File: config.mk
export PLATFORM = asap7
export DESIGN_NAME = line_fill_merge
export DESIGN_NICKNAME = d
export VERILOG_FILES = /design/src/rtl/lc3b_types.sv /design/src/rtl/word_merge.sv /design/src/rtl/line_fill_merge.sv
export SDC_FILE = /design/constraint.sdc
export NUM_CORES = 1
export LEC_CHECK = 0
export BUFFER_PORTS_ARGS = -buffer_cell BUFx4_ASAP7_75t_R
export CELL_PAD_IN_SITES_DETAIL_PLACEMENT = 1
export CELL_PAD_IN_SITES_GLOBAL_PLACEMENT = 1
export CORE_MARGIN = 2.5
export CORE_UTILIZATION = 43
export CORNER = BC
export DETAILED_ROUTE_END_ITERATION = 16
export MAX_ROUTING_LAYER = M5
export PLACE_DENSITY = 0.87
export SLEW_MARGIN = 30
export SYNTH_ARGS = -nofsm -noshare
export SYNTH_HDL_FRONTEND = slang
export SYNTH_HIERARCHICAL = 1
export SYNTH_MINIMUM_KEEP_SIZE = 0
export SYNTH_SLANG_ARGS = --single-unit
File: constraint.sdc
# times in ps, capacitances in fF
create_clock -name clk -period 310 [get_ports clk]
set_input_delay 15.5 -clock clk [delete_from_list [all_inputs] [get_ports clk]]
set_output_delay 15.5 -clock clk [all_outputs]
set_load 1 [all_outputs]
File: src/rtl/lc3b_types.sv
// Shared types for the line fill/merge block: FSM state encoding and
// default-width line, word and byte-mask typedefs.
package lc3b_types;

  localparam int DEF_LINE_BITS = 128;
  localparam int DEF_WORD_BITS = 16;
  localparam int DEF_BEAT_BITS = 64;
  localparam int DEF_MASK_BITS = DEF_WORD_BITS / 8;

  typedef enum logic [1:0] {
    IDLE  = 2'd0,
    FILL  = 2'd1,
    MERGE = 2'd2,
    DONE  = 2'd3
  } state_e;

  typedef logic [DEF_LINE_BITS-1:0] line_t;
  typedef logic [DEF_WORD_BITS-1:0] word_t;
  typedef logic [DEF_MASK_BITS-1:0] mask_t;

endpackage

File: src/rtl/word_merge.sv
// Byte-masked word merge: each set mask bit takes that byte from the new
// word, every other byte keeps the old value.
module word_merge #(
  parameter  int WORD_BITS = 16,
  localparam int MASK_BITS = WORD_BITS / 8
) (
  input  logic [WORD_BITS-1:0] old_word_i,
  input  logic [WORD_BITS-1:0] new_word_i,
  input  logic [MASK_BITS-1:0] mask_i,
  output logic [WORD_BITS-1:0] merged_o
);

  always_comb begin
    merged_o = old_word_i;
    for (int b = 0; b < MASK_BITS; b++) begin
      if (mask_i[b]) begin
        merged_o[b*8 +: 8] = new_word_i[b*8 +: 8];
      end
    end
  end

endmodule

File: src/rtl/line_fill_merge.sv
// Cache line fill/merge engine: fills a line from pmem (miss) or takes way_data
// (hit), then applies a byte-masked store. Macro CRITICAL_WORD_FIRST_EN starts fills at the target beat.
module line_fill_merge
  import lc3b_types::*;
#(
  parameter  int LINE_BITS = 128,
  parameter  int WORD_BITS = 16,
  parameter  int BEAT_BITS = 64,
  localparam int WORDS     = LINE_BITS / WORD_BITS,
  localparam int MASK_BITS = WORD_BITS / 8,
  localparam int BEATS     = LINE_BITS / BEAT_BITS,
  localparam int OFF_W     = (WORDS > 1) ? $clog2(WORDS) : 1,
  localparam int BEAT_AW   = (BEATS > 1) ? $clog2(BEATS) : 1
) (
  input  logic                 clk,
  input  logic                 rst,
  input  logic                 start,
  input  logic                 hit,
  input  logic                 write,
  input  logic [OFF_W-1:0]     offset,
  input  logic [WORD_BITS-1:0] mem_wdata,
  input  logic [MASK_BITS-1:0] byte_enable,
  input  logic [LINE_BITS-1:0] way_data,
  input  logic [BEAT_BITS-1:0] pmem_rdata,
  input  logic                 pmem_rvalid,
  output logic [BEAT_AW-1:0]   beat_addr,
  output logic                 busy,
  output logic                 done,
  output logic [LINE_BITS-1:0] out,
  output logic                 crit_valid,
  output logic [WORD_BITS-1:0] crit_word,
  output logic [1:0]           state_dbg_o
);

  state_e               state_q;
  logic [LINE_BITS-1:0] line_q;
  logic [BEAT_AW-1:0]   beat_ptr_q;
  logic [BEAT_AW-1:0]   beat_cnt_q;
  logic [OFF_W-1:0]     offset_q;
  logic [WORD_BITS-1:0] wdata_q;
  logic [MASK_BITS-1:0] be_q;
  logic                 write_q;
  logic                 busy_q;
  logic                 done_q;
  logic                 crit_q;

  logic [BEAT_AW-1:0]   start_beat_d;
  logic [BEAT_AW-1:0]   target_beat;
  logic [BEAT_AW-1:0]   beat_ptr_d;
  logic [WORD_BITS-1:0] cur_word;
  logic [WORD_BITS-1:0] merged_word;
  logic [MASK_BITS-1:0] eff_mask;

`ifdef CRITICAL_WORD_FIRST_EN
  // Fetch the beat holding the requested word first; the rest wrap around.
  assign start_beat_d = BEAT_AW'((int'(offset) * WORD_BITS) / BEAT_BITS);
`else
  assign start_beat_d = '0;
`endif

  assign target_beat = BEAT_AW'((int'(offset_q) * WORD_BITS) / BEAT_BITS);
  assign beat_ptr_d  = (beat_ptr_q == BEAT_AW'(BEATS - 1)) ? '0 : beat_ptr_q + 1'b1;

  assign cur_word = line_q[offset_q*WORD_BITS +: WORD_BITS];
  assign eff_mask = write_q ? be_q : '0;

  word_merge #(
    .WORD_BITS (WORD_BITS)
  ) u_word_merge (
    .old_word_i (cur_word),
    .new_word_i (wdata_q),
    .mask_i     (eff_mask),
    .merged_o   (merged_word)
  );

  always_ff @(posedge clk) begin
    if (rst) begin
      state_q    <= IDLE;
      line_q     <= '0;
      beat_ptr_q <= '0;
      beat_cnt_q <= '0;
      offset_q   <= '0;
      wdata_q    <= '0;
      be_q       <= '0;
      write_q    <= 1'b0;
      busy_q     <= 1'b0;
      done_q     <= 1'b0;
      crit_q     <= 1'b0;
    end else begin
      done_q <= 1'b0;
      case (state_q)
        IDLE: begin
          if (start) begin
            offset_q <= offset;
            wdata_q  <= mem_wdata;
            be_q     <= byte_enable;
            write_q  <= write;
            busy_q   <= 1'b1;
            if (hit) begin
              line_q  <= way_data;
              crit_q  <= 1'b1;
              state_q <= MERGE;
            end else begin
              beat_ptr_q <= start_beat_d;
              beat_cnt_q <= '0;
              state_q    <= FILL;
            end
          end
        end
        FILL: begin
          if (pmem_rvalid) begin
            line_q[beat_ptr_q*BEAT_BITS +: BEAT_BITS] <= pmem_rdata;
            beat_ptr_q <= beat_ptr_d;
            beat_cnt_q <= beat_cnt_q + 1'b1;
            if (beat_ptr_q == target_beat) begin
              crit_q <= 1'b1;
            end
            if (beat_cnt_q == BEAT_AW'(BEATS - 1)) begin
              crit_q  <= 1'b1;
              state_q <= MERGE;
            end
          end
        end
        MERGE: begin
          line_q[offset_q*WORD_BITS +: WORD_BITS] <= merged_word;
          done_q  <= 1'b1;
          state_q <= DONE;
        end
        DONE: begin
          busy_q  <= 1'b0;
          crit_q  <= 1'b0;
          state_q <= IDLE;
        end
        default: state_q <= IDLE;
      endcase
    end
  end

  // crit_word re-merges in DONE too; the merge is idempotent on the stored word.
  assign crit_word   = crit_q ? merged_word : '0;
  assign crit_valid  = crit_q;
  assign out         = line_q;
  assign busy        = busy_q;
  assign done        = done_q;
  assign beat_addr   = beat_ptr_q;
  assign state_dbg_o = state_q;

endmodule

==> run_results.csv, run 1 <==
group,metric,value,unit
final_layout,final_util,0.565,
clocking,cts_tree,"done",
logic_synthesis,syn-cell-area,199,µm²
critical_path,cp_num_buf_inv,3,
sta,max_freq,3130,MHz
drt,postRouteAntennaNets,0,
clocking,clock_latency,64,ps
critical_path,path_cells,"BUFx12f > BUFx12f > NAND2x1 > OA21x2 > AO221x1 > AO21x1 > OA21x2 > AO21x2 > AND2x2 > BUFx4",
drt,wirelength,9.34,mm
sta,skew,6.49,ps
logic_synthesis,ys_types,32,
logic_synthesis,yosysSeqAreaShare,0.230,
clocking,clock-sinks,157,
drt,drc_errors,0,
power,p_total,4.49,mW
logic_synthesis,netlist.area_leader.share,0.230,
critical_path,crit_family,"compound AO/OA/AOI/OAI gates",
logic_synthesis,synth_async_sr_flop_share,0,
logic_synthesis,yosys.area.top_type,"DFFHQNx1",
sta,hold_viol,1,
final_layout,instances_no_fill,2269,
power,power_density,17600,nW/µm²
die,dieArea,702,µm²
critical_path,arrival,304,ps
logic_synthesis,synth.most_common_cell,"AO21x1",
clocking,cts.htree.levels,4,
logic_synthesis,synth_compound_area_frac,0.501,
place,port_buffers,368,
drt,dr.pass1.iters,4,
critical_path,r2r_cells,10,
drt,viasPerCell,9.21,
logic_synthesis,synthTopCellsByCount,"AO21x1 (204), OA21x2 (198), INVx1 (161), DFFHQNx1 (157), AND2x2 (155)",
logic_synthesis,synthXorXnorAreaFrac,0.000807,
drt,route.vias.total,20900,
critical_path,crit_fanout,26,
power,peakVddDrop,7.78,mV
grt,grt_pass1_wl,12.8,mm
sta,min_period,320,ps
sta,setup_viol,11,
die,dieHeight,26.5,µm
sta,timing.hold.ws,-0.115,ps
critical_path,cp-startpoint,"offset_q[1]",
sta,drv_slew,0,
die,coreArea,451,µm²
place,placed_cell_area,233,µm²
final_layout,syn2layout_area_growth,28.2,%
job,drv_cap,0,
critical_path,worstSetupPathType,"reg2out",
min_path,min_from,"way_data[24]",
critical_path,worstPathRequired,295,ps
clocking,path_clk_slew,13,ps
logic_synthesis,synth-simple-area-share,0.159,
final_layout,stdcell_area,255,µm²
critical_path,crit_cells,10,
min_path,min_path_type,"in2reg",
logic_synthesis,ys_warn_count,33,
place,dpl.cell_count,2062,
place,dp_slack,19.4,ps
grt,grt_util_all_layers,0.196,
logic_synthesis,ys_seq_elements,157,
critical_path,cp-end-kind,"output pin",
critical_path,reg2reg_slack,0.8,ps
grt,grt_max_degree,131,
clocking,root_buffer,"BUFx8",
clocking,numCtsBuffers,17,
sta,slew_headroom,0.499,
place,gp_congestion,0.796,
critical_path,timing.rr.end,"out[64]",
die,die_w,26.5,µm
status,violations,"negative hold slack, negative setup slack",
clocking,cts_buffer_depth,2,
drt,drt_iter0_drc,762,
sta,fin_ws,-9.63,ps
die,start_util,0.440,
drt,wl_per_cell,4.11,µm
status,status,"finished, violations left",
sta,finalCritPeriodShare,1.03,
die,row_count,78,
place,dp_hpwl,7.03,mm
logic_synthesis,syn-num-nets,1884,
grt,grt.overflow.total,0,
logic_synthesis,ys.flop_type,"DFFHQNx1",
die,io_pins,369,
logic_synthesis,avgSynthCellArea,0.119,µm²
critical_path,worst_path_max_delay_cell,"DFFHQNx2",
sta,tns,-56.7,ps
grt,grt_pass1_vias,18300,
logic_synthesis,synthAdderAreaFrac,0,
critical_path,critPathCapture,"crit_word[14]",
logic_synthesis,synth_comb_area_leader,"compound AO/OA/AOI/OAI gates",
final_layout,nets,2319,
critical_path,critPathLaunchType,"flip-flop",
critical_path,cpPeakStageDelay,56,ps
logic_synthesis,syn_inst,1665,
sta,tightest_slew,160,ps
power,p_leak,158,nW
critical_path,r2r-start,"offset_q[0]",
logic_synthesis,synthTopCellsByArea,"DFFHQNx1 (23%), OA21x2 (10%), AOI221x1 (9.2%)",
final_layout,n_antenna_cell,0,
sta,rsz0062_at_grt,"yes",
final_layout,drive_gt1_frac,0.554,
[worst min-delay path by stage]
stage | end | slack, ps | depth (start not counted)
floorplan | be_q[0] | 27 | 1
global placement | crit_valid | 40 | 1
detailed placement | crit_valid | 43 | 1
CTS | out[33] | 0.03 | 5
global route | out[80] | 0.9 | 4
finish | out[24] | -0.1 | 5
[layout by cell type (no fill, tap or decap), types with 12 or more instances in the layout]
cell / count
AND2x2: 152
BUFx3: 41
NAND2x1: 72
AOI211x1: 64
AOI221x1: 90
AO221x1: 90
NOR2x1: 42
BUFx16f: 17
AO21x1: 204
OR2x2: 24
OR4x1: 24
BUFx6f: 22
BUFx4: 369
AO21x2: 17
OR3x1: 26
INVx1: 158
DFFHQNx1: 155
BUFx2: 163
OA211x2: 119
AO22x1: 12
OA21x2: 198
[flip-flops by register name, summed over array words and instances (netlist names)]
name / cells
busy: 1
state_dbg_o: 2
write_q: 1
offset_q: 3
beat_addr: 1
out: 128
wdata_q: 16
done: 1
beat_cnt_q: 1
be_q: 2
crit_valid: 1
[tightest hold or removal path: stages]
cell      delay, ps
BUFx2            11
BUFx4            17
OA21x2           12
AOI211x1          8
AOI221x1         12
[power by group]
part / switching, mW / internal [mW]
clock network: 0.387 / 0.671
registers: 0.150 / 1.01
logic: 1.16 / 1.11
total: 1.70 / 2.79
[timing repair]
action                     4_1_cts  5_1_grt
hold endpoints to repair       113        0
setup endpoints to repair        3       15
resized for setup                7        4
hold buffers                   163        0
gates cloned                     1        0
setup buffers                    1        9
pin swaps                        0        2
[layout make-up]
class,count,area (µm²)
clock buffer,24,7.09
fill,3280,197
clock inverter,8,0.962
timing repair buffer,599,57.4
tap,156,4.55
multi-input combinational,1159,132
inverter,166,7.44
sequential,157,45.8
[layer usage]
| metal | GRT usage | routed length (µm) |
|---|---|---|
| M2 | 0.311 | 2870 |
| M5 | 0.0607 | 660 |
| M3 | 0.286 | 4140 |
| M7 | - | 0 |
| M4 | 0.0826 | 1670 |
| M6 | - | 0 |
[cells by family (layout without fill, tap and decap cells)]
| group | Yosys count | in the layout |
|---|---|---|
| xor gates and xnor gates | 1 | 1 |
| buffers and inverters | 349 | 797 |
| AOI/OAI and AO/OA | 804 | 804 |
| DFF | 157 | 157 |
| and+or+nand+nor | 354 | 354 |
(Power assumes the default switching activity.)
==> inputs of run 2 (changes only) <==
Settings changed: BUFFER_PORTS_ARGS -buffer_cell BUFx4_ASAP7_75t_R to -buffer_cell BUFx2_ASAP7_75t_R.
==> run_results.csv, run 2 (synthesis results as in run 1) <==
group,metric,value,unit
clocking,path_clk_slew,12,ps
power,p_total,4.51,mW
place,dp_hpwl,7.01,mm
sta,hold_viol,0,
min_path,min_path_type,"in2reg",
sta,tns,-2.99,ps
grt,grt_max_degree,112,
sta,slew_headroom,0.534,
drt,dr.pass1.iters,5,
drt,wl_per_cell,4.11,µm
die,dieArea,702,µm²
sta,min_period,313,ps
final_layout,nets,2440,
critical_path,r2r_cells,12,
power,p_switching,1.78,mW
sta,tightest_slew,149,ps
final_layout,stdcell_area,254,µm²
power,peakVddDrop,7.90,mV
grt,grt_pass1_vias,19100,
power,netSwitchingFraction,0.396,
critical_path,worstSetupPathType,"reg2out",
sta,drv_slew,0,
drt,route.vias.total,22100,
place,gp_congestion,0.765,
final_layout,largest_reg_flops,128,
place,port_buffers,368,
clocking,cts_tree,"done",
final_layout,final_common_cell,"BUFx2",
critical_path,critPathLaunchType,"flip-flop",
min_path,hold_path_depth,4,
final_layout,final_util,0.563,
die,dieHeight,26.5,µm
sta,skew,6.68,ps
place,placed_cell_area,223,µm²
clocking,numCtsBuffers,17,
final_layout,drive_gt1_frac,0.578,
clocking,clock-sinks,157,
clocking,cts.htree.levels,4,
grt,grt_pass1_wl,13.3,mm
die,coreArea,451,µm²
drt,wirelength,9.81,mm
clocking,cts_buffer_depth,2,
sta,timing.hold.ws,1.96,ps
status,violations,"negative setup slack",
place,dp_slack,14.7,ps
place,dpl.cell_count,2075,
drt,drc_errors,0,
power,comb_power_share,0.495,
job,drv_cap,0,
final_layout,multi_input_area,132,µm²
sta,rsz0062_at_grt,"yes",
final_layout,instances_no_fill,2390,
critical_path,worstPathRequired,295,ps
final_layout,fillers,3389,
power,power_density,17800,nW/µm²
grt,grt.overflow.total,0,
power,p_clk_frac,0.248,
final_layout,mostFrequentLayoutCells,"BUFx2 (636), AO21x1 (204), OA21x2 (198)",
power,pwr-share-seq,0.257,
critical_path,crit_fanout,14,
clocking,clock_latency,63,ps
power,p_leak,152,nW
sta,setup_viol,2,
final_layout,syn2layout_area_growth,27.7,%
drt,m4WireLength,1.85,mm
drt,drt_iter0_drc,623,
drt,viasPerCell,9.26,
die,die_w,26.5,µm
clocking,root_buffer,"BUFx8",
drt,wl_m3,4.42,mm
critical_path,arrival,297,ps
power,p_int,2.73,mW
drt,wl_m2,2.89,mm
drt,postRouteAntennaNets,0,
die,io_pins,369,
die,row_count,78,
critical_path,cp-end-kind,"output pin",
status,status,"finished, violations left",
grt,grt_util_all_layers,0.204,
die,start_util,0.440,
sta,finalCritPeriodShare,1.01,
final_layout,n_antenna_cell,0,
sta,max_freq,3200,MHz
final_layout,seq_area,45.8,µm²
sta,fin_ws,-2.55,ps
run 2: changes by cell type in the layout (fill, tap and decap cells not counted), sizes merged:
cell,change
BUF,+118
CKINVDC,+4
INV,-1
run 2: critical path, stage by stage (launching register included):
cell	delay, ps
DFFHQNx2	56
BUFx12f	21
NOR2x1	12
AO21x1	21
AO222x2	29
OR2x2	17
OA21x2	13
AO21x2	24
AND2x2	21
BUFx2	16
run 2: power by group through the flow:
stage | sequential [mW] | combinational, mW | clock [mW]
2_1_floorplan | 1.14 | 1.53 | 0
3_3_place_gp | 1.17 | 2.00 | 0
3_5_place_dp | 1.17 | 2.02 | 0
4_1_cts | 1.15 | 2.13 | 1.11
5_1_grt | 1.16 | 2.27 | 1.14
6_report | 1.16 | 2.23 | 1.12
run 2: final timing paths:
kind | start | endpoint | slack (ps)
setup reg to reg | offset_q[1] | out[69] | 9
setup / recovery | offset_q[1] | crit_word[4] | -3
hold reg to reg | crit_valid | crit_valid | 43
hold / removal | way_data[127] | out[127] | 2
run 2: area by class of cell:
type / count / area share
Timing Repair Buffer: 720 / 0.217
Clock buffer: 21 / 0.0278
Tap cell: 156 / 0.0179
Multi-Input combinational cell: 1159 / 0.518
Sequential cell: 157 / 0.180
Clock inverter: 11 / 0.00890
Inverter: 166 / 0.0293
run 2: per-layer routing:
| metal | part of all wire | up-vias | GRT usage |
|---|---|---|---|
| M2 | 0.29 | 11600 | 0.324 |
| M5 | 0.066 | 0 | 0.0569 |
| M3 | 0.45 | 2777 | 0.304 |
| M6 | 0 | 0 | - |
| M1 | - | 7233 | - |
| M7 | 0 | - | - |
| M4 | 0.19 | 490 | 0.0823 |
run 2: what timing repair did:
| action | in CTS | in global routing |
|---|---|---|
| gates resized for setup | 3 | 10 |
| pin swaps | 0 | 0 |
| endpoints found under the setup margin | 5 | 12 |
| hold buffers | 268 | 0 |
| setup buffers | 0 | 14 |
| endpoints found under the hold margin | 126 | 0 |
| cloned | 0 | 1 |
==> inputs of run 3 (changes only) <==
Settings changed: CELL_PAD_IN_SITES_DETAIL_PLACEMENT 1 to not set, CELL_PAD_IN_SITES_GLOBAL_PLACEMENT 1 to not set, CORE_UTILIZATION 43 to 50, MAX_ROUTING_LAYER M5 to not set, PLACE_DENSITY 0.87 to 0.79.
==> run_results.csv, run 3 (synthesis results as in run 1) <==
group,metric,value,unit
power,p_int,2.56,mW
power,p_leak,152,nW
place,port_buffers,368,
final_layout,mostFrequentLayoutCells,"BUFx2 (685), AO21x1 (204), OA21x2 (198)",
power,p_clk_frac,0.201,
clocking,clock-sinks,157,
critical_path,worst_path_max_delay_cell,"DFFHQNx2",
sta,finalCritPeriodShare,0.998,
drt,dr.pass1.iters,5,
power,p_switching,1.65,mW
clocking,cts_tree,"done",
drt,drt_iter0_drc,719,
final_layout,largest_reg_flops,128,
sta,drv_slew,0,
grt,grt_pass1_vias,18400,
power,pwr-share-seq,0.274,
sta,tightest_slew,221,ps
clocking,clock_latency,68,ps
drt,wl_per_cell,3.53,µm
sta,skew,5.55,ps
final_layout,nets,2479,
drt,route.vias.total,21400,
final_layout,n_antenna_cell,0,
drt,wl_m2,2.20,mm
final_layout,final_common_cell,"BUFx2",
grt,grt_util_all_layers,0.156,
sta,setup_viol,0,
die,coreArea,392,µm²
critical_path,path_cells,"BUFx3 > BUFx4f > AND2x6 > AO221x1 > OA21x2 > AO21x2 > AND2x2 > BUFx2",
min_path,min_path_type,"in2reg",
sta,max_freq,3230,MHz
clocking,path_clk_slew,15,ps
grt,grt_pass1_wl,11.7,mm
place,gp_congestion,0.680,
grt,grt_max_degree,94,
clocking,numCtsBuffers,17,
critical_path,arrival,294,ps
power,peakVddDrop,5.57,mV
critical_path,worstPathRequired,295,ps
die,die_w,24.9,µm
drt,m4WireLength,1.88,mm
clocking,cts_buffer_depth,2,
critical_path,worstSetupPathType,"reg2out",
sta,tns,0,ps
power,p_total,4.21,mW
grt,grt.overflow.total,0,
die,row_count,73,
final_layout,syn2layout_area_growth,27.6,%
sta,min_period,309,ps
sta,hold_viol,0,
power,netSwitchingFraction,0.391,
drt,wl_m3,3.68,mm
place,dp_hpwl,6.36,mm
critical_path,crit_fanout,18,
drt,postRouteAntennaNets,0,
clocking,cts.htree.levels,4,
drt,drc_errors,0,
die,io_pins,369,
critical_path,cp-end-kind,"output pin",
status,status,"completed",
job,drv_cap,0,
die,start_util,0.508,
sta,slew_headroom,0.310,
power,comb_power_share,0.525,
clocking,root_buffer,"BUFx4",
die,dieHeight,24.9,µm
drt,viasPerCell,8.87,
power,power_density,16600,nW/µm²
drt,wirelength,8.54,mm
die,dieArea,622,µm²
critical_path,critPathLaunchType,"flip-flop",
critical_path,cpPeakStageDelay,50,ps
final_layout,drive_gt1_frac,0.585,
-- run 3: through the flow --
stage               setup slack, ps  utilization  hold WS (ps)  area, µm²  cells
floorplan                      17.8            -          26.6        199   1665
global placement               23.4        0.567          38.2        222   2053
detailed placement             21.4        0.567          38.3        222   2053
CTS                           0.166        0.642         0.256        252   2400
global route                 -0.436        0.648        0.0780        254   2418
finish                        0.516        0.648         0.970        254   2418
-- run 3: what timing repair did --
action	4_1_cts	5_1_grt
endpoints found under the setup margin	6	12
setup buffers	0	15
hold buffers	316	0
resized for setup	7	11
cloned	0	3
pin swaps	0	1
endpoints found under the hold margin	137	0
-- run 3: final cells by class --
| cell class | instances | area [µm²] |
|---|---|---|
| clock inverter | 8 | 0.962 |
| inverter | 166 | 7.42 |
| timing repair buffer | 758 | 58.2 |
| multi-input combinational | 1160 | 132 |
| fill | 1884 | 138 |
| sequential | 157 | 45.8 |
| tap | 146 | 4.26 |
| clock buffer | 23 | 5.22 |
-- run 3: power groups by stage --
stage / Sequential (mW) / Combinational [mW] / Clock (mW)
after global routing: 1.16 / 2.26 / 0.865
after floorplan: 1.14 / 1.53 / 0
after global placement: 1.17 / 1.96 / 0
after detailed placement: 1.17 / 1.97 / 0
after CTS: 1.15 / 2.11 / 0.839
final: 1.15 / 2.21 / 0.846
-- run 3: critical path: cells and delay by family (launching register included) --
kind | cells | cell delay [ps]
AOI/OAI and AO/OA | 3 | 70
buffers and inverters | 3 | 55
DFF | 1 | 50
and+or+nand+nor | 2 | 45
-- run 3: metal layers --
layer,GRT usage,vias up,part of all wire
M7,0,-,0
M6,0,10,0.0025
M5,0.0728,40,0.089
M4,0.107,553,0.22
M3,0.288,2786,0.43
M2,0.301,10700,0.26
M1,-,7311,-
-- run 3: final timing paths --
| path | cells after the start | slack [ps] | from | end |
|---|---|---|---|---|
| worst min register to register | 1 | 43 | crit_valid | crit_valid |
| worst max-delay path | 8 | 0.5 | offset_q[1] | crit_word[8] |
| worst min-delay path | 5 | 1 | pmem_rdata[62] | out[126] |
| worst max register to register | 13 | 6 | offset_q[1] | out[75] |
